This design was run with modified .lib files in place of the original ASAP7 PDK's. Gate delays, capacitances and power were changed (see the excerpt below), so these are not the results of the original ASAP7. The PDK's .lef, .gds and wire RC files are unchanged.

===== src/rtl/acc_pkg.sv =====
// Shared defaults and FSM state type for the accumulator frame sampler.
package acc_pkg;

    localparam int unsigned ACC_W_DEF      = 15;
    localparam int unsigned FRAME_LEN_DEF  = 10;
    localparam int unsigned FIFO_DEPTH_DEF = 2;

    typedef enum logic {
        ST_IDLE = 1'b0,
        ST_RUN  = 1'b1
    } state_t;

endpackage


===== src/rtl/acc_sum_fifo.sv =====
// Synchronous result FIFO: push side is fire-and-forget, pop side is valid/ready.
// A push into a full FIFO is accepted only when a pop happens in the same cycle.
module acc_sum_fifo #(
    parameter int unsigned W     = 15,
    parameter int unsigned DEPTH = 2
) (
    input  logic         clk,
    input  logic         rst,
    input  logic         i_push,
    input  logic [W-1:0] i_data,
    input  logic         i_ready,
    output logic [W-1:0] o_data,
    output logic         o_full,
    output logic         o_empty
);

    localparam int unsigned AW = (DEPTH > 1) ? $clog2(DEPTH) : 1;

    logic [W-1:0] r_mem [DEPTH];
    logic [AW:0]  r_wr_ptr;
    logic [AW:0]  r_rd_ptr;
    logic         w_full;
    logic         w_empty;
    logic         w_pop;
    logic         w_push;

    // Extra pointer MSB distinguishes full from empty when the indices match.
    assign w_empty = (r_wr_ptr == r_rd_ptr);
    assign w_full  = (r_wr_ptr[AW] != r_rd_ptr[AW]) &&
                     (r_wr_ptr[AW-1:0] == r_rd_ptr[AW-1:0]);
    assign w_pop   = !w_empty && i_ready;
    assign w_push  = i_push && (!w_full || w_pop);

    always_ff @(posedge clk) begin
        if (rst) begin
            r_wr_ptr <= '0;
            r_rd_ptr <= '0;
            for (int i = 0; i < int'(DEPTH); i++) begin
                r_mem[i] <= '0;
            end
        end else begin
            if (w_push) begin
                r_mem[r_wr_ptr[AW-1:0]] <= i_data;
                r_wr_ptr                <= r_wr_ptr + (AW+1)'(1);
            end
            if (w_pop) begin
                r_rd_ptr <= r_rd_ptr + (AW+1)'(1);
            end
        end
    end

    assign o_data  = r_mem[r_rd_ptr[AW-1:0]];
    assign o_full  = w_full;
    assign o_empty = w_empty;

endmodule


===== src/rtl/acc_frame_sampler.sv =====
// Samples a free-running accumulator every FRAME_LEN cycles and buffers the
// per-frame difference (modular) for a valid/ready consumer.
module acc_frame_sampler
    import acc_pkg::*;
#(
    parameter int unsigned ACC_W      = ACC_W_DEF,
    parameter int unsigned FRAME_LEN  = FRAME_LEN_DEF,
    parameter int unsigned FIFO_DEPTH = FIFO_DEPTH_DEF
) (
    input  logic             clk,
    input  logic             rst,
    input  logic [ACC_W-1:0] acc_in,
    input  logic             start,
    input  logic             stop,
    input  logic             clr_ovr,
    output logic [ACC_W-1:0] sum_out,
    output logic             sum_valid,
    input  logic             sum_ready,
    output logic             busy,
    output logic             overrun
);

    localparam int unsigned CNT_W = $clog2(FRAME_LEN + 1);

    state_t             r_state;
    state_t             w_next_state;
    logic [CNT_W-1:0]   r_cnt;
    logic [ACC_W-1:0]   r_base;
    logic               r_overrun;
    logic               w_boundary;
    logic               w_drop;
    logic               w_full;
    logic               w_empty;
    logic [ACC_W-1:0]   w_diff;
    logic [ACC_W-1:0]   w_head;

    // Modular subtraction keeps the frame sum exact across upstream wrap.
    assign w_diff = acc_in - r_base;

    always_ff @(posedge clk) begin
        if (rst) begin
            r_state <= ST_IDLE;
        end else begin
            r_state <= w_next_state;
        end
    end

    always_comb begin
        w_next_state = r_state;
        w_boundary   = 1'b0;
        case (r_state)
            ST_IDLE: begin
                if (start) begin
                    w_next_state = ST_RUN;
                end
            end
            ST_RUN: begin
                w_boundary = (r_cnt == CNT_W'(FRAME_LEN));
                if (stop) begin
                    w_next_state = ST_IDLE;
                end
            end
            default: w_next_state = ST_IDLE;
        endcase
    end

    // A boundary result is lost only if the buffer stays full this cycle.
    assign w_drop = w_boundary && w_full && !(!w_empty && sum_ready);

    always_ff @(posedge clk) begin
        if (rst) begin
            r_cnt     <= '0;
            r_base    <= '0;
            r_overrun <= 1'b0;
        end else begin
            if (r_state == ST_IDLE) begin
                if (start) begin
                    r_base <= acc_in;
                    r_cnt  <= CNT_W'(1);
                end
            end else if (stop) begin
                r_cnt <= '0;
            end else if (w_boundary) begin
                r_base <= acc_in;
                r_cnt  <= CNT_W'(1);
            end else begin
                r_cnt <= r_cnt + CNT_W'(1);
            end

            if (w_drop) begin
                r_overrun <= 1'b1;
            end else if (clr_ovr) begin
                r_overrun <= 1'b0;
            end
        end
    end

    acc_sum_fifo #(
        .W     (ACC_W),
        .DEPTH (FIFO_DEPTH)
    ) u_fifo (
        .clk     (clk),
        .rst     (rst),
        .i_push  (w_boundary),
        .i_data  (w_diff),
        .i_ready (sum_ready),
        .o_data  (w_head),
        .o_full  (w_full),
        .o_empty (w_empty)
    );

    assign sum_out   = w_head;
    assign sum_valid = !w_empty;
    assign busy      = (r_state == ST_RUN);
    assign overrun   = r_overrun;

endmodule


===== config.mk =====
export PLATFORM = asap7
export DESIGN_NAME = acc_frame_sampler
export DESIGN_NICKNAME = d
export VERILOG_FILES = /design/src/rtl/acc_pkg.sv /design/src/rtl/acc_sum_fifo.sv /design/src/rtl/acc_frame_sampler.sv
export SDC_FILE = /design/constraint.sdc
export NUM_CORES = 1
export LEC_CHECK = 0
export BC_NLDM_LIB_FILES = /design/modified/asap7sc7p5t_AO_RVT_FF_nldm_211120.lib /design/modified/asap7sc7p5t_INVBUF_RVT_FF_nldm_220122.lib /design/modified/asap7sc7p5t_OA_RVT_FF_nldm_211120.lib /design/modified/asap7sc7p5t_SIMPLE_RVT_FF_nldm_211120.lib /design/modified/asap7sc7p5t_SEQ_RVT_FF_nldm_220123.lib
export BUFFER_PORTS_ARGS = -buffer_cell BUFx2_ASAP7_75t_R
export CAP_MARGIN = 20
export CORE_ASPECT_RATIO = 0.9
export CORE_MARGIN = 1.5
export CORE_UTILIZATION = 35
export CORNER = BC
export DETAILED_ROUTE_END_ITERATION = 8
export PLACE_DENSITY = 0.55
export SYNTH_ARGS = -nofsm -noshare
export SYNTH_HDL_FRONTEND = slang
export SYNTH_SLANG_ARGS = --single-unit

===== constraint.sdc =====
# times in ps, capacitances in fF
create_clock -name clk -period 245 [get_ports clk]
set_clock_uncertainty 15 [all_clocks]
set_input_delay 49 -clock clk [delete_from_list [all_inputs] [get_ports clk]]
set_output_delay 49 -clock clk [all_outputs]
set_load 0.5 [all_outputs]

===== asap7_excerpts/config.mk =====
# Excerpt of asap7/config.mk
# A value set with ?= is a default, which the design's own settings replace.
export DONT_USE_CELLS          = *x1p*_ASAP7* *xp*_ASAP7*
export DONT_USE_CELLS          += SDF* ICG*
export IO_PLACER_H             ?= M4
export IO_PLACER_V             ?= M5
export MIN_ROUTING_LAYER       ?= M2
export MIN_CLK_ROUTING_LAYER   ?= M4
export MAX_ROUTING_LAYER       ?= M7

===== asap7_excerpts/tech.lef =====
# Excerpt of asap7/lef/asap7_tech_1x_201209.lef
LAYER M1
  TYPE ROUTING ;
  DIRECTION VERTICAL ;
  PITCH 0.036 ;
  WIDTH 0.018 ;
END M1
LAYER M2
  TYPE ROUTING ;
  DIRECTION HORIZONTAL ;
  WIDTH 0.018 ;
  PITCH 0.045 0.036 ;
END M2
LAYER M3
  TYPE ROUTING ;
  DIRECTION VERTICAL ;
  PITCH 0.036 ;
  WIDTH 0.018 ;
END M3
LAYER M4
  TYPE ROUTING ;
  DIRECTION HORIZONTAL ;
  PITCH 0.048 ;
  WIDTH 0.024 ;
END M4
LAYER M5
  TYPE ROUTING ;
  DIRECTION VERTICAL ;
  PITCH 0.048 ;
  WIDTH 0.024 ;
END M5
LAYER M6
  TYPE ROUTING ;
  DIRECTION HORIZONTAL ;
  PITCH 0.064 ;
  WIDTH 0.032 ;
END M6
LAYER M7
  TYPE ROUTING ;
  DIRECTION VERTICAL ;
  PITCH 0.064 ;
  WIDTH 0.032 ;
  TYPE ROUTING ;
  DIRECTION VERTICAL ;
END M7
# Excerpt of asap7/lef/asap7sc7p5t_28_R_1x_220121a.lef
SITE asap7sc7p5t
  CLASS CORE ;
  SIZE 0.054 BY 0.270 ;
END asap7sc7p5t

===== asap7_excerpts/setRC.tcl =====
# Excerpt of asap7/setRC.tcl
# Resistance in kohm and capacitance in fF, per um of wire. Final timing uses extracted values instead.
set_layer_rc -layer M2 -resistance 4.62311E-02 -capacitance 1.84542E-01
set_layer_rc -layer M3 -resistance 3.63251E-02 -capacitance 1.53955E-01
set_layer_rc -layer M4 -resistance 2.03083E-02 -capacitance 1.89434E-01
set_layer_rc -layer M5 -resistance 1.93005E-02 -capacitance 1.71593E-01
set_layer_rc -layer M6 -resistance 1.18619E-02 -capacitance 1.76146E-01
set_layer_rc -layer M7 -resistance 1.25311E-02 -capacitance 1.47030E-01
set_wire_rc -signal -resistance 3.23151E-02 -capacitance 1.73323E-01
set_wire_rc -clock -resistance 5.13971E-02 -capacitance 1.44549E-01

===== asap7_excerpts/modified/cells.lib =====
/* modified .lib (not the original values) */
/* An excerpt, not the whole library; the values are the modified ones that the flow read. It holds,
   for a selection of cell families, the type with the most instances after synthesis of the first
   run. Some cells of the worst setup path after synthesis of the first run are included. Some of
   that path's arcs have their delay table, with only the index points near the path's slews and
   loads. Of an arc's conditions, only those that set its delay on the path are kept. Further tables
   are examples, with their first few index points only. Units and nominal conditions, the same in
   each file, are given once. Everything else is left out. */
/* /design/modified/asap7sc7p5t_AO_RVT_FF_nldm_211120.lib (modified) */
library (asap7sc7p5t_AO_RVT_FF_nldm_211120) {
  delay_model : table_lookup;
  capacitive_load_unit (1,ff);
  leakage_power_unit : "1pW";
  time_unit : "1ps";
  voltage_unit : "1V";
  input_threshold_pct_fall : 50;
  input_threshold_pct_rise : 50;
  nom_voltage : 0.77;
  output_threshold_pct_fall : 50;
  output_threshold_pct_rise : 50;
  slew_lower_threshold_pct_fall : 10;
  slew_lower_threshold_pct_rise : 10;
  slew_upper_threshold_pct_fall : 90;
  slew_upper_threshold_pct_rise : 90;
  lu_table_template (delay_template_7x7_x1) {
    variable_1 : input_net_transition;
    variable_2 : total_output_net_capacitance;
  }
  cell (AO21x1_ASAP7_75t_R) {
    area : 0.08748;
    leakage_power () {
      value : 45.9285;
    }
    pin (Y) {
      direction : output;
      function : "(A1 * A2) + (B)";
      timing () {
        related_pin : "A1";
        timing_sense : positive_unate;
        timing_type : combinational;
        cell_fall (delay_template_7x7_x1) {
          index_1 ("10, 20");
          index_2 ("0.72, 1.44, 2.88");
          values ( \
            "13.7022, 15.6011, 18.8966", \
            "16.2045, 18.1191, 21.4207" \
          );
        }
      }
      timing () {
        related_pin : "A2";
        timing_sense : positive_unate;
        timing_type : combinational;
        cell_fall (delay_template_7x7_x1) {
          index_1 ("10, 20, 40");
          index_2 ("1.44, 2.88, 5.76");
          values ( \
            "14.8397, 18.1128, 24.1226", \
            "17.1246, 20.4257, 26.4373", \
            "20.3804, 23.7148, 29.8579" \
          );
        }
      }
    }
    pin (A1) {
      direction : input;
      capacitance : 0.868011;
    }
    pin (A2) {
      direction : input;
      capacitance : 0.887842;
    }
    pin (B) {
      direction : input;
      capacitance : 0.888248;
    }
  }
  cell (AO22x1_ASAP7_75t_R) {
    area : 0.13122;
    pin (Y) {
      direction : output;
      function : "(A1 * A2) + (B1 * B2)";
      timing () {
        related_pin : "B1";
        timing_sense : positive_unate;
        timing_type : combinational;
        when : "(!A1 * A2 * B2)";
        cell_fall (delay_template_7x7_x1) {
          index_1 ("10, 20");
          index_2 ("0.72, 1.44, 2.88");
          values ( \
            "16.7939, 18.8505, 22.3337", \
            "19.5428, 21.5793, 25.0143" \
          );
        }
      }
    }
    pin (A1) {
      direction : input;
      capacitance : 0.581169;
    }
    pin (A2) {
      direction : input;
      capacitance : 0.63153;
    }
    pin (B1) {
      direction : input;
      capacitance : 0.61528;
    }
    pin (B2) {
      direction : input;
      capacitance : 0.652581;
    }
  }
}
/* /design/modified/asap7sc7p5t_INVBUF_RVT_FF_nldm_220122.lib (modified) */
library (asap7sc7p5t_INVBUF_RVT_FF_nldm_211120) {
  lu_table_template (delay_template_7x7_x1) {
    variable_1 : input_net_transition;
    variable_2 : total_output_net_capacitance;
  }
  cell (BUFx2_ASAP7_75t_R) {
    area : 0.0729;
    leakage_power () {
      value : 73.9318;
    }
    pin (Y) {
      direction : output;
      function : "A";
      timing () {
        related_pin : "A";
        timing_sense : positive_unate;
        timing_type : combinational;
        cell_rise (delay_template_7x7_x1) {
          index_1 ("5, 10, 20");
          index_2 ("1.44, 2.88, 5.76");
          values ( \
            "10.908, 12.8739, 16.3599", \
            "12.2188, 14.1796, 17.6677", \
            "14.5415, 16.4902, 19.9694" \
          );
        }
      }
    }
    pin (A) {
      direction : input;
      capacitance : 0.634746;
    }
  }
  cell (INVx1_ASAP7_75t_R) {
    area : 0.04374;
    leakage_power () {
      value : 24.4622;
    }
    pin (Y) {
      direction : output;
      function : "!A";
      timing () {
        related_pin : "A";
        timing_sense : negative_unate;
        timing_type : combinational;
        cell_rise (delay_template_7x7_x1) {
          index_1 ("5, 10");
          index_2 ("1.44, 2.88");
          values ( \
            "5.68443, 8.75088", \
            "7.01793, 10.0706" \
          );
        }
      }
    }
    pin (A) {
      direction : input;
      capacitance : 0.854645;
    }
  }
}
/* /design/modified/asap7sc7p5t_OA_RVT_FF_nldm_211120.lib (modified) */
library (asap7sc7p5t_OA_RVT_FF_nldm_211120) {
  lu_table_template (delay_template_7x7_x1) {
    variable_1 : input_net_transition;
    variable_2 : total_output_net_capacitance;
  }
  cell (OA211x2_ASAP7_75t_R) {
    area : 0.11664;
    leakage_power () {
      value : 62.6259;
    }
    pin (Y) {
      direction : output;
      function : "(A1 * B * C) + (A2 * B * C)";
      timing () {
        related_pin : "A1";
        timing_sense : positive_unate;
        timing_type : combinational;
        cell_rise (delay_template_7x7_x1) {
          index_1 ("5, 10, 20");
          index_2 ("1.44, 2.88, 5.76");
          values ( \
            "15.8744, 18.2397, 22.1462", \
            "17.0385, 19.3253, 23.2507", \
            "19.2799, 21.6223, 25.5328" \
          );
        }
      }
    }
    pin (A1) {
      direction : input;
      capacitance : 0.606106;
    }
    pin (A2) {
      direction : input;
      capacitance : 0.638869;
    }
    pin (B) {
      direction : input;
      capacitance : 0.489459;
    }
    pin (C) {
      direction : input;
      capacitance : 0.500932;
    }
  }
}
/* /design/modified/asap7sc7p5t_SIMPLE_RVT_FF_nldm_211120.lib (modified) */
library (asap7sc7p5t_SIMPLE_RVT_FF_nldm_250407) {
  lu_table_template (delay_template_7x7) {
    variable_1 : input_net_transition;
    variable_2 : total_output_net_capacitance;
  }
  power_lut_template (power_template_7x7) {
    variable_1 : input_transition_time;
    variable_2 : total_output_net_capacitance;
  }
  cell (AND2x2_ASAP7_75t_R) {
    area : 0.08748;
    cell_leakage_power : 65.8004;
    leakage_power () {
      value : 65.8004;
    }
    pin (Y) {
      direction : output;
      function : "(A * B)";
      timing () {
        related_pin : "A";
        timing_sense : positive_unate;
        timing_type : combinational;
        cell_rise (delay_template_7x7) {
          index_1 ("5, 10, 20");
          index_2 ("1.44, 2.88, 5.76");
          values ( \
            "9.38227, 10.9888, 13.7601", \
            "10.0085, 11.6135, 14.3811", \
            "11.1261, 12.7396, 15.5155" \
          );
        }
      }
    }
    pin (A) {
      direction : input;
      capacitance : 0.72953;
    }
    pin (B) {
      direction : input;
      capacitance : 0.744344;
    }
  }
  cell (FAx1_ASAP7_75t_R) {
    area : 0.20412;
    pin (CON) {
      direction : output;
      function : "(!A * !B) + (!A * !CI) + (!B * !CI)";
      timing () {
        related_pin : "A";
        timing_sense : negative_unate;
        timing_type : combinational;
        when : "(!B * CI)";
        cell_fall (delay_template_7x7) {
          index_1 ("10, 20, 40");
          index_2 ("0.72, 1.44, 2.88, 5.76");
          values ( \
            "10.5284, 13.069, 18.0908, 28.0649", \
            "12.1236, 14.7937, 19.82, 29.8103", \
            "14.429, 17.4616, 22.9869, 33.1904" \
          );
        }
      }
    }
    pin (SN) {
      direction : output;
      function : "(A * B * !CI) + (A * !B * CI) + (!A * B * CI) + (!A * !B * !CI)";
    }
    pin (A) {
      direction : input;
      capacitance : 2.57453;
    }
    pin (B) {
      direction : input;
      capacitance : 2.82489;
    }
    pin (CI) {
      direction : input;
      capacitance : 2.08063;
    }
  }
  cell (MAJx2_ASAP7_75t_R) {
    area : 0.13122;
    cell_leakage_power : 104.583;
    leakage_power () {
      value : 104.583;
    }
    pin (Y) {
      direction : output;
      function : "(A * B) + (A * C) + (B * C)";
    }
    pin (A) {
      direction : input;
      capacitance : 0.831712;
    }
    pin (B) {
      direction : input;
      capacitance : 1.57588;
    }
    pin (C) {
      direction : input;
      capacitance : 1.3571;
    }
  }
  cell (NAND2x1_ASAP7_75t_R) {
    area : 0.08748;
    cell_leakage_power : 55.4973;
    leakage_power () {
      value : 55.4973;
    }
    pin (Y) {
      direction : output;
      function : "(!A) + (!B)";
      timing () {
        related_pin : "A";
        timing_sense : negative_unate;
        timing_type : combinational;
        cell_rise (delay_template_7x7) {
          index_1 ("5, 10");
          index_2 ("0.72, 1.44");
          values ( \
            "6.51415, 8.19605", \
            "7.89094, 9.58289" \
          );
        }
      }
      internal_power () {
        related_pin : "B";
        rise_power (power_template_7x7) {
          index_1 ("5, 10, 20");
          index_2 ("0.72, 1.44");
          values ( \
            "0.170935, 0.186887", \
            "0.155903, 0.169743", \
            "0.150588, 0.158868" \
          );
        }
      }
    }
    pin (A) {
      direction : input;
      capacitance : 1.49978;
    }
    pin (B) {
      direction : input;
      capacitance : 1.50196;
    }
  }
  cell (NOR2x1_ASAP7_75t_R) {
    area : 0.08748;
    cell_leakage_power : 21.5603;
    leakage_power () {
      value : 21.5603;
    }
    pin (Y) {
      direction : output;
      function : "(!A * !B)";
      timing () {
        related_pin : "A";
        timing_sense : negative_unate;
        timing_type : combinational;
        cell_rise (delay_template_7x7) {
          index_1 ("5, 10");
          index_2 ("0.72, 1.44");
          values ( \
            "4.73646, 6.05516", \
            "5.58723, 6.94802" \
          );
        }
      }
    }
    pin (A) {
      direction : input;
      capacitance : 1.23107;
    }
    pin (B) {
      direction : input;
      capacitance : 1.24773;
    }
  }
  cell (OR2x2_ASAP7_75t_R) {
    area : 0.08748;
    cell_leakage_power : 108.935;
    leakage_power () {
      value : 108.935;
    }
    pin (Y) {
      direction : output;
      function : "(A) + (B)";
      timing () {
        related_pin : "A";
        timing_sense : positive_unate;
        timing_type : combinational;
        cell_rise (delay_template_7x7) {
          index_1 ("5, 10");
          index_2 ("1.44, 2.88, 5.76");
          values ( \
            "9.57008, 11.1481, 13.93", \
            "10.6157, 12.1897, 14.9768" \
          );
        }
      }
    }
    pin (A) {
      direction : input;
      capacitance : 0.683202;
    }
    pin (B) {
      direction : input;
      capacitance : 0.68073;
    }
  }
  cell (XOR2x2_ASAP7_75t_R) {
    area : 0.16038;
    cell_leakage_power : 157.72;
    leakage_power () {
      value : 157.72;
    }
    pin (Y) {
      direction : output;
      function : "(A * !B) + (!A * B)";
      timing () {
        related_pin : "B";
        timing_sense : non_unate;
        timing_type : combinational;
        cell_rise (delay_template_7x7) {
          index_1 ("5, 10");
          index_2 ("1.44, 2.88, 5.76");
          values ( \
            "18.0548, 20.0446, 23.4497", \
            "19.298, 21.2935, 24.69" \
          );
        }
      }
      internal_power () {
        related_pin : "B";
        rise_power (power_template_7x7) {
          index_1 ("5, 10, 20");
          index_2 ("1.44, 2.88");
          values ( \
            "1.01078, 1.02134", \
            "1.00121, 1.0139", \
            "0.995787, 1.00769" \
          );
        }
      }
    }
    pin (A) {
      direction : input;
      capacitance : 1.47382;
    }
    pin (B) {
      direction : input;
      capacitance : 1.60098;
    }
  }
}
/* /design/modified/asap7sc7p5t_SEQ_RVT_FF_nldm_220123.lib (modified) */
library (asap7sc7p5t_SEQ_RVT_FF_nldm_220123) {
  lu_table_template (delay_template_7x7) {
    variable_1 : input_net_transition;
    variable_2 : total_output_net_capacitance;
  }
  power_lut_template (passive_power_template_7x1) {
    variable_1 : input_transition_time;
  }
  cell (DFFHQNx1_ASAP7_75t_R) {
    area : 0.2916;
    leakage_power () {
      value : 110.01;
    }
    pin (QN) {
      direction : output;
      function : "IQN";
      timing () {
        related_pin : "CLK";
        timing_sense : non_unate;
        timing_type : rising_edge;
        cell_rise (delay_template_7x7) {
          index_1 ("5, 10");
          index_2 ("0.72, 1.44, 2.88");
          values ( \
            "23.2909, 25.5895, 29.3477", \
            "24.3762, 26.6473, 30.4098" \
          );
        }
      }
    }
    pin (CLK) {
      direction : input;
      capacitance : 0.563771;
      internal_power () {
        when : "(!D * !QN)";
        fall_power (passive_power_template_7x1) {
          index_1 ("5, 10, 20");
          values ( \
            "0.671543, 0.666122, 0.661298" \
          );
        }
      }
    }
    pin (D) {
      direction : input;
      capacitance : 0.671058;
    }
    ff (IQN,IQNN) {
      clocked_on : "CLK";
      next_state : "!D";
    }
  }
}

Results with the modified .lib:
---- Cells and area after synthesis of the first run, for the excerpt's cell types ----
cells by type
  cell                           count  area of all instances (um^2)
  DFFHQNx1                       56     16.330
  INVx1                          46     2.012
  NAND2x1                        37     3.237
  AND2x2                         27     2.362
  OA211x2                        25     2.916
  AO21x1                         25     2.187
  NOR2x1                         25     2.187
  XOR2x2                         21     3.368
  AO22x1                         15     1.968
  BUFx2                          14     1.021
  OR2x2                          6      0.525
  MAJx2                          3      0.394
  FAx1                           1      0.204
  types not in the excerpt (27)  97     11.693
  all cells                      398    50.403

---- Slew, load and delay along the worst setup path after synthesis of the first run ----
OpenSTA, ideal clock, no wires.
launch
  path type ............................... input port to flip-flop
  arrival at the input port ............... 49.0 ps
arcs
  cell    pins      transitions   input transition (ps)  fanout  load capacitance (fF)  arc delay (ps)
  INVx1   A to Y    fall to rise  0.0                    1       2.57                   6.8
  FAx1    A to CON  rise to fall  13.0                   2       2.25                   16.4
  AO21x1  B to Y    fall to fall  26.7                   2       2.01                   20.0
  AO22x1  B1 to Y   fall to fall  11.8                   2       2.48                   21.8
  AO21x1  A2 to Y   fall to fall  14.4                   2       2.33                   17.9
  AO21x1  A1 to Y   fall to fall  12.8                   1       1.59                   16.7
  XOR2x2  B to Y    fall to rise  9.8                    2       1.47                   19.3
  AO22x1  A1 to Y   rise to rise  6.9                    1       0.67                   14.0
end of the path
  arrival time ............................ 181.8 ps
  required time ........................... 219.5 ps
  path slack .............................. 37.7 ps

Results with the modified .lib:
==> qor.yml, run 1 <==
cts:
  cts_buffer_depth: 2
  root_buffer: "BUFx4"
  htreeDepth: 2
  clock_sinks: 56
  cts.clk_slew.worst_paths_ps: 22
  cts_resized: 0
  cts_tree: "built"
  cts_setup_buffers: 0
  clk_latency_ps: 41
  cts_hold_buf: 0
  cts_made_buffers: 5
global_route:
  grt_pass1_vias: 3000
  grt_usage: 0.0487
  grt_max_degree: 31
  grt_pass1_wl_mm: 1.45
  grt-ovfl-total: 0
place:
  place_worst_setup_slack_ps: 15.9
  portBuffers: 38
  hpwl_um: 685
  globalplace.congestion: 0.536
route:
  vias: 3374
  drc_errors: 0
  wl_per_cell_um: 1.75
  routed_wl_um: 892
  via_per_inst: 6.63
  ant_nets: 0
  drt_iter0_drc: 66
  dr.pass1.iters: 2
sta:
  hold_viol_final: 0
  slew_headroom: 0.733
  fin_crit_ps: 214
  setup_tns_ps: 0
  max_freq_mhz: 4670
  fin_ws_ps: 31.0
  tightest_slew_ps: 85.4
  setup_violations: 0
  drv_slew: 0
  period_share: 0.873
  rsz0062_at_grt: "no"
finish:
  seq_area_um2: 16.3
  multiInputGateArea_um2: 30.3
  post-route-util: 0.395
  syn_to_final_growth_pct: 9.72
  diodes: 0
  nFillCells: 722
  drive_above_1_share: 0.419
  fin_nets: 448
power:
  p_leak_nw: 26.8
  ir_drop_mv: 4.38
  p_sw_w: 0.000266
  p_int_w: 0.000482
  power_per_cell_area_mw_per_mm2: 13500
  clock_power_share: 0.281
  p_total_w: 0.000748
  pwr-share-seq: 0.459
  p_comb_frac: 0.260
  sw_frac_of_total: 0.355
synthesis:
  synth_compound_area_frac: 0.261
  synth-xor-area-share: 0.0923
  synth-seq-cells: 56
  synthAdderAreaFrac: 0.0119
  postSynthNetCount: 420
  synth.distinct_cells: 40
  yosysSeqAreaShare: 0.324
  netlist_area_um2: 50.4
  synth_comb_area_leader: "compound AO/OA/AOI/OAI gates"
  synthSimpleGateAreaFrac: 0.235
  yosysWarnings: 1
  syn-mean-instance-area_um2: 0.127
  syn_inst: 398
die:
  ioPinCount: 39
  die_w_um: 15.6
  core_um2: 140
  die-area_um2: 225
  start_util: 0.360
  num_rows: 41
  die_h_um: 14.4
setup_path:
  rrSetupSlack_ps: 44
  critical_path_class: "reg2out"
  critPathLaunchType: "flop"
  critPathCaptureType: "primary output"
  critPathRequiredTime_ps: 181
  cp_max_fo: 30
  arrival_ps: 150
min_path:
  hp-class: "in2reg"
status:
  status: "complete, no violations"
run:
  maxCapViolCount: 0
==> layout by cell type, fill, tap and decap left out, types with 5 or more instances in the layout <==
cell / count
DFFHQNx1: 56
INVx1: 46
BUFx2: 38
NAND2x1: 37
AND2x2: 27
NOR2x1: 25
OA211x2: 25
AO21x1: 25
XOR2x2: 21
OA21x2: 20
AO22x1: 15
AND3x1: 10
XNOR2x2: 8
OR2x2: 6
AND4x2: 6
OR3x1: 6
AOI21x1: 6
BUFx4: 5
==> logic make-up (layout without fill, tap and decap cells) <==
family / Yosys count / after routing
and+or+nand+nor: 129 / 129
AOI/OAI and AO/OA: 112 / 112
buffers and inverters: 68 / 97
DFF: 56 / 56
xor gates and xnor gates: 29 / 29
adders and majority gates: 4 / 4
==> routing by layer <==
metal,routed length [um],share of wire,track usage,vias up
M7,0,0,0,-
M6,0,0,0,0
M5,31,0.035,0.0190,0
M4,54,0.061,0.0137,27
M3,383,0.43,0.0840,115
M2,422,0.47,0.123,1820
M1,-,-,-,1412
==> area by class of cell <==
class	instances	share of cell area
clock buffer	6	0.0150
clock inverter	2	0.00395
inverter	46	0.0364
multi-input combinational	274	0.547
sequential	56	0.295
tap	82	0.0432
timing repair buffer	43	0.0591
==> per-stage QoR <==
step | instances | cell area, um2 | hold slack, ps
floorplan | 398 | 50.4 | 16.7
global placement | 501 | 54.3 | 17.7
detailed placement | 501 | 54.3 | 17.5
CTS | 509 | 55.3 | 4.25
global route | 509 | 55.3 | 3.59
finish | 509 | 55.3 | 5.82
==> registers in the layout (all words and copies together) (netlist names), named ones only <==
signal / flops
u_fifo.r_mem: 30
r_base: 15
r_cnt: 4
u_fifo.r_rd_ptr: 2
u_fifo.r_wr_ptr: 2
busy: 1
overrun: 1
==> synth_stat cells (all sizes together) <==
cell,count,area share
OA222,1,0.0035
NAND2,37,0.064
NOR2,25,0.043
OA21,20,0.040
AND5,2,0.0046
AOI21,6,0.014
AO221,4,0.012
OA211,25,0.058
XOR2,21,0.067
AO32,2,0.0046
AOI221,1,0.0040
DFFHQN,56,0.32
FA,1,0.0040
OR4,2,0.0040
AO211,3,0.014
AO21,26,0.045
AND3,10,0.017
AO222,1,0.0035
BUF,22,0.036
AND4,10,0.022
AO22,16,0.042
OR2,6,0.010
AND2,27,0.047
NOR3,1,0.0032
OR3,7,0.012
XNOR2,8,0.025
NAND3,2,0.0064
OAI21,3,0.0069
INV,46,0.040
MAJ,3,0.0078
OA22,2,0.0058
AO31,1,0.0046
OAI22,1,0.0029
==> critical path, cell delays in order (launching register included) <==
cell	delay, ps
DFFHQNx1	26
BUFx3	28
NAND2x1	15
OA21x2	15
BUFx2	11
==> power groups by stage <==
stage / logic [W] / registers [W] / clock network, W
after floorplan: 0.000174 / 0.000350 / 0
after global placement: 0.000194 / 0.000356 / 0
after detailed placement: 0.000195 / 0.000356 / 0
after CTS: 0.000195 / 0.000344 / 0.000214
after global routing: 0.000203 / 0.000345 / 0.000223
final: 0.000194 / 0.000344 / 0.000210
==> path summary, 6_finish.rpt <==
kind,end,startpoint,cells after the start
hold reg to reg,r_cnt[3]$_SDFFE_PP0P_,r_cnt[3]$_SDFFE_PP0P_,2
setup / recovery,sum_out[8],flop,4
setup reg to reg,u_fifo.r_mem[1][12]$_SDFFCE_PN0P_,r_base[1]$_SDFFE_PP0P_,8
hold / removal,overrun$_SDFFE_PP0P_,clr_ovr,3
(Power assumes the default switching activity.)
==> run 2: changes to the inputs <==
--- a/config.mk
+++ b/config.mk
@@ -7,7 +7,6 @@
 export LEC_CHECK = 0
 export BC_NLDM_LIB_FILES = /design/modified/asap7sc7p5t_AO_RVT_FF_nldm_211120.lib /design/modified/asap7sc7p5t_INVBUF_RVT_FF_nldm_220122.lib /design/modified/asap7sc7p5t_OA_RVT_FF_nldm_211120.lib /design/modified/asap7sc7p5t_SIMPLE_RVT_FF_nldm_211120.lib /design/modified/asap7sc7p5t_SEQ_RVT_FF_nldm_220123.lib
 export BUFFER_PORTS_ARGS = -buffer_cell BUFx2_ASAP7_75t_R
-export CAP_MARGIN = 20
 export CORE_ASPECT_RATIO = 0.9
 export CORE_MARGIN = 1.5
 export CORE_UTILIZATION = 35
==> constraint.sdc (replaced) <==
# times in ps, capacitances in fF
create_clock -name clk -period 245 [get_ports clk]
set_clock_uncertainty 15 [all_clocks]
set_input_delay 12.25 -clock clk [delete_from_list [all_inputs] [get_ports clk]]
set_output_delay 12.25 -clock clk [all_outputs]
set_load 0.5 [all_outputs]
Results with the modified .lib:
==> run 2 against run 1 <==
  * Largest cell class unchanged
  * Global-route usage rose by 0.41 points
  * Worst setup slack improved by 13 ps
  * Sequential cell count did not move
  * Worst hold slack got worse by 3.7 ps
  * Clock-buffer cell count did not move
  * Highest routed layer unchanged
  * Largest power group unchanged
==> qor.yml, run 2 (synthesis results as in run 1) <==
setup_path:
  max_stage_delay_ps: 34  # +6 ps
  critPathCaptureType: "flop"
  path_delay_family: "compound AO/OA/AOI/OAI gates"
  crit_chain: "INVx1 -> FAx1 -> AO21x1 -> AO211x2 -> OA211x2 -> NOR2x1 -> OA211x2 -> AO211x2"
  critPathSlowestCell: "DFFHQNx1"
  critPathLaunchType: "flop"
  path_depth: 8  # +4
  cp_max_fo: 6  # -80%
  arrival_ps: 221  # +71 ps
  r2r_cells: 8  # unchanged
  critPathBufInv: 1  # -1
  critPathRequiredTime_ps: 265  # +84 ps
  critical_path_class: "reg2reg"
die:
  num_rows: 41  # unchanged
  ioPinCount: 39  # unchanged
  die_h_um: 14.4  # unchanged
  die-area_um2: 225  # unchanged
  die_w_um: 15.6  # unchanged
  core_um2: 140  # unchanged
  start_util: 0.360  # unchanged
sta:
  drv_slew: 0  # unchanged
  setup_violations: 0  # unchanged
  slew_headroom: 0.726  # -0.00669
  setup_tns_ps: 0  # unchanged
  fin_crit_ps: 201  # -12.5 ps
  max_freq_mhz: 4960  # +6.2%
  hold_viol_final: 0  # unchanged
  period_share: 0.822  # -0.0510
  rsz0062_at_grt: "no"
  tightest_slew_ps: 87.6  # +2.14 ps
power:
  clock_power_share: 0.277  # -0.004
  ir_drop_mv: 4.58  # +4.7%
  p_int_w: 0.000495  # +2.6%
  pwr-share-seq: 0.446  # -0.013
  p_sw_w: 0.000275  # +3.6%
  p_comb_frac: 0.277  # +0.017
  p_leak_nw: 29.2  # +9.2%
  power_per_cell_area_mw_per_mm2: 12900  # -4.7%
  sw_frac_of_total: 0.358  # +0.00228
status:
  status: "complete, no violations"
route:
  routed_wl_um: 966  # +8.3%
  wl_per_cell_um: 1.69  # -3.3%
  drc_errors: 0  # unchanged
  ant_nets: 0  # unchanged
  via_per_inst: 6.32  # -4.6%
  vias: 3604  # +6.8%
  drt_iter0_drc: 58  # -12%
  dr.pass1.iters: 3  # +1
cts:
  root_buffer: "BUFx4"
  htreeDepth: 2  # unchanged
  cts_made_buffers: 5  # unchanged
  clk_latency_ps: 42  # about the same
  cts_setup_buffers: 0  # unchanged
  clock_sinks: 56  # unchanged
  cts.clk_slew.worst_paths_ps: 23  # about the same
  cts_tree: "built"
  cts_buffer_depth: 2  # unchanged
run:
  maxCapViolCount: 0  # unchanged
global_route:
  grt_max_degree: 31  # unchanged
  grt_pass1_vias: 3513  # +17%
  grt_usage: 0.0529  # +0.00414
  grt_pass1_wl_mm: 1.58  # +9.2%
  grt-ovfl-total: 0  # unchanged
finish:
  syn_to_final_growth_pct: 18.5
  fin_nets: 509  # +14%
  largest_reg_flops: 30  # unchanged
  diodes: 0  # unchanged
  nFillCells: 747  # +3.5%
  layout_commonest_cell: "BUFx2"
  final_cell_mix: "100 x BUFx2, 56 x DFFHQNx1, 46 x INVx1"
  drive_above_1_share: 0.492  # +0.0726
  top_regs: "u_fifo.r_mem: 30 flops, r_base: 15 flops, r_cnt: 4 flops"
  top_register: "u_fifo.r_mem"
  instances_no_fill: 570  # +12%
min_path:
  hp-class: "in2reg"
  holdPathStages: 4  # +1
place:
  hpwl_um: 699  # +2.0%
  numPlacedInstances: 500  # -0.20%
  globalplace.congestion: 0.544  # +1.6%
  portBuffers: 38  # unchanged
## run 2: worst reg2reg max path, delay by kind of cell, from the launching register on
kind / cells / stage delay, ps
adders and majority gates: 1 / 19
buffers and inverters: 1 / 13
AOI/OAI and AO/OA: 5 / 96
and+or+nand+nor: 1 / 17
DFF: 1 / 34
## run 2: cell type report
cell class | instances | area [um2] | area share
clock buffer | 6 | 0.831 | 0.0139
clock inverter | 2 | 0.219 | 0.00366
inverter | 46 | 2.01 | 0.0337
multi-input combinational | 274 | 30.3 | 0.506
sequential | 56 | 16.3 | 0.273
tap | 82 | 2.39 | 0.0400
timing repair buffer | 104 | 7.70 | 0.129
## run 2: path summary, 6_finish.rpt
check                                      endpoint  slack [ps]                             start
hold / removal               r_base[2]$_SDFFE_PP0P_           2                         acc_in[2]
setup reg to reg  u_fifo.r_mem[1][12]$_SDFFCE_PN0P_          44            r_base[1]$_SDFFE_PP0P_
hold reg to reg    u_fifo.r_mem[0][9]$_SDFFCE_PN0P_          21  u_fifo.r_mem[0][9]$_SDFFCE_PN0P_
setup / recovery  u_fifo.r_mem[1][12]$_SDFFCE_PN0P_          44            r_base[1]$_SDFFE_PP0P_
## run 2: what timing repair did
action | CTS | global route
hold endpoints to repair | 31 | 1
hold buffers | 61 | 1
resized for setup | 0 | 0
## run 2: power by group through the flow
stage	logic (W)	registers, W	clock network (W)
finish	0.000213	0.000344	0.000213
global route	0.000223	0.000345	0.000226
CTS	0.000213	0.000344	0.000216
detailed placement	0.000195	0.000356	0
global placement	0.000193	0.000356	0
floorplan	0.000174	0.000350	0
## run 2: per-layer routing
layer	vias to the layer above	wire length (um)	global-route usage	share of wire
M1	1534	-	-	-
M7	-	0	0	0
M5	0	33	0.0192	0.034
M6	0	0	0	0
M2	1951	454	0.124	0.47
M3	94	430	0.0994	0.45
M4	25	47	0.0155	0.049
## run 2: per-stage QoR
step                utilization  hold slack (ps)  setup slack, ps  area, um2  total power [W]
floorplan                     -             1.56             50.1       50.4         0.000524
global placement          0.387             12.1             45.9       54.2         0.000549
detailed placement        0.387             12.1             43.9       54.2         0.000551
CTS                       0.427            0.162             44.4       59.7         0.000773
global route              0.427             1.85             37.1       59.7         0.000794
finish                    0.427             2.09             43.5       59.7         0.000770
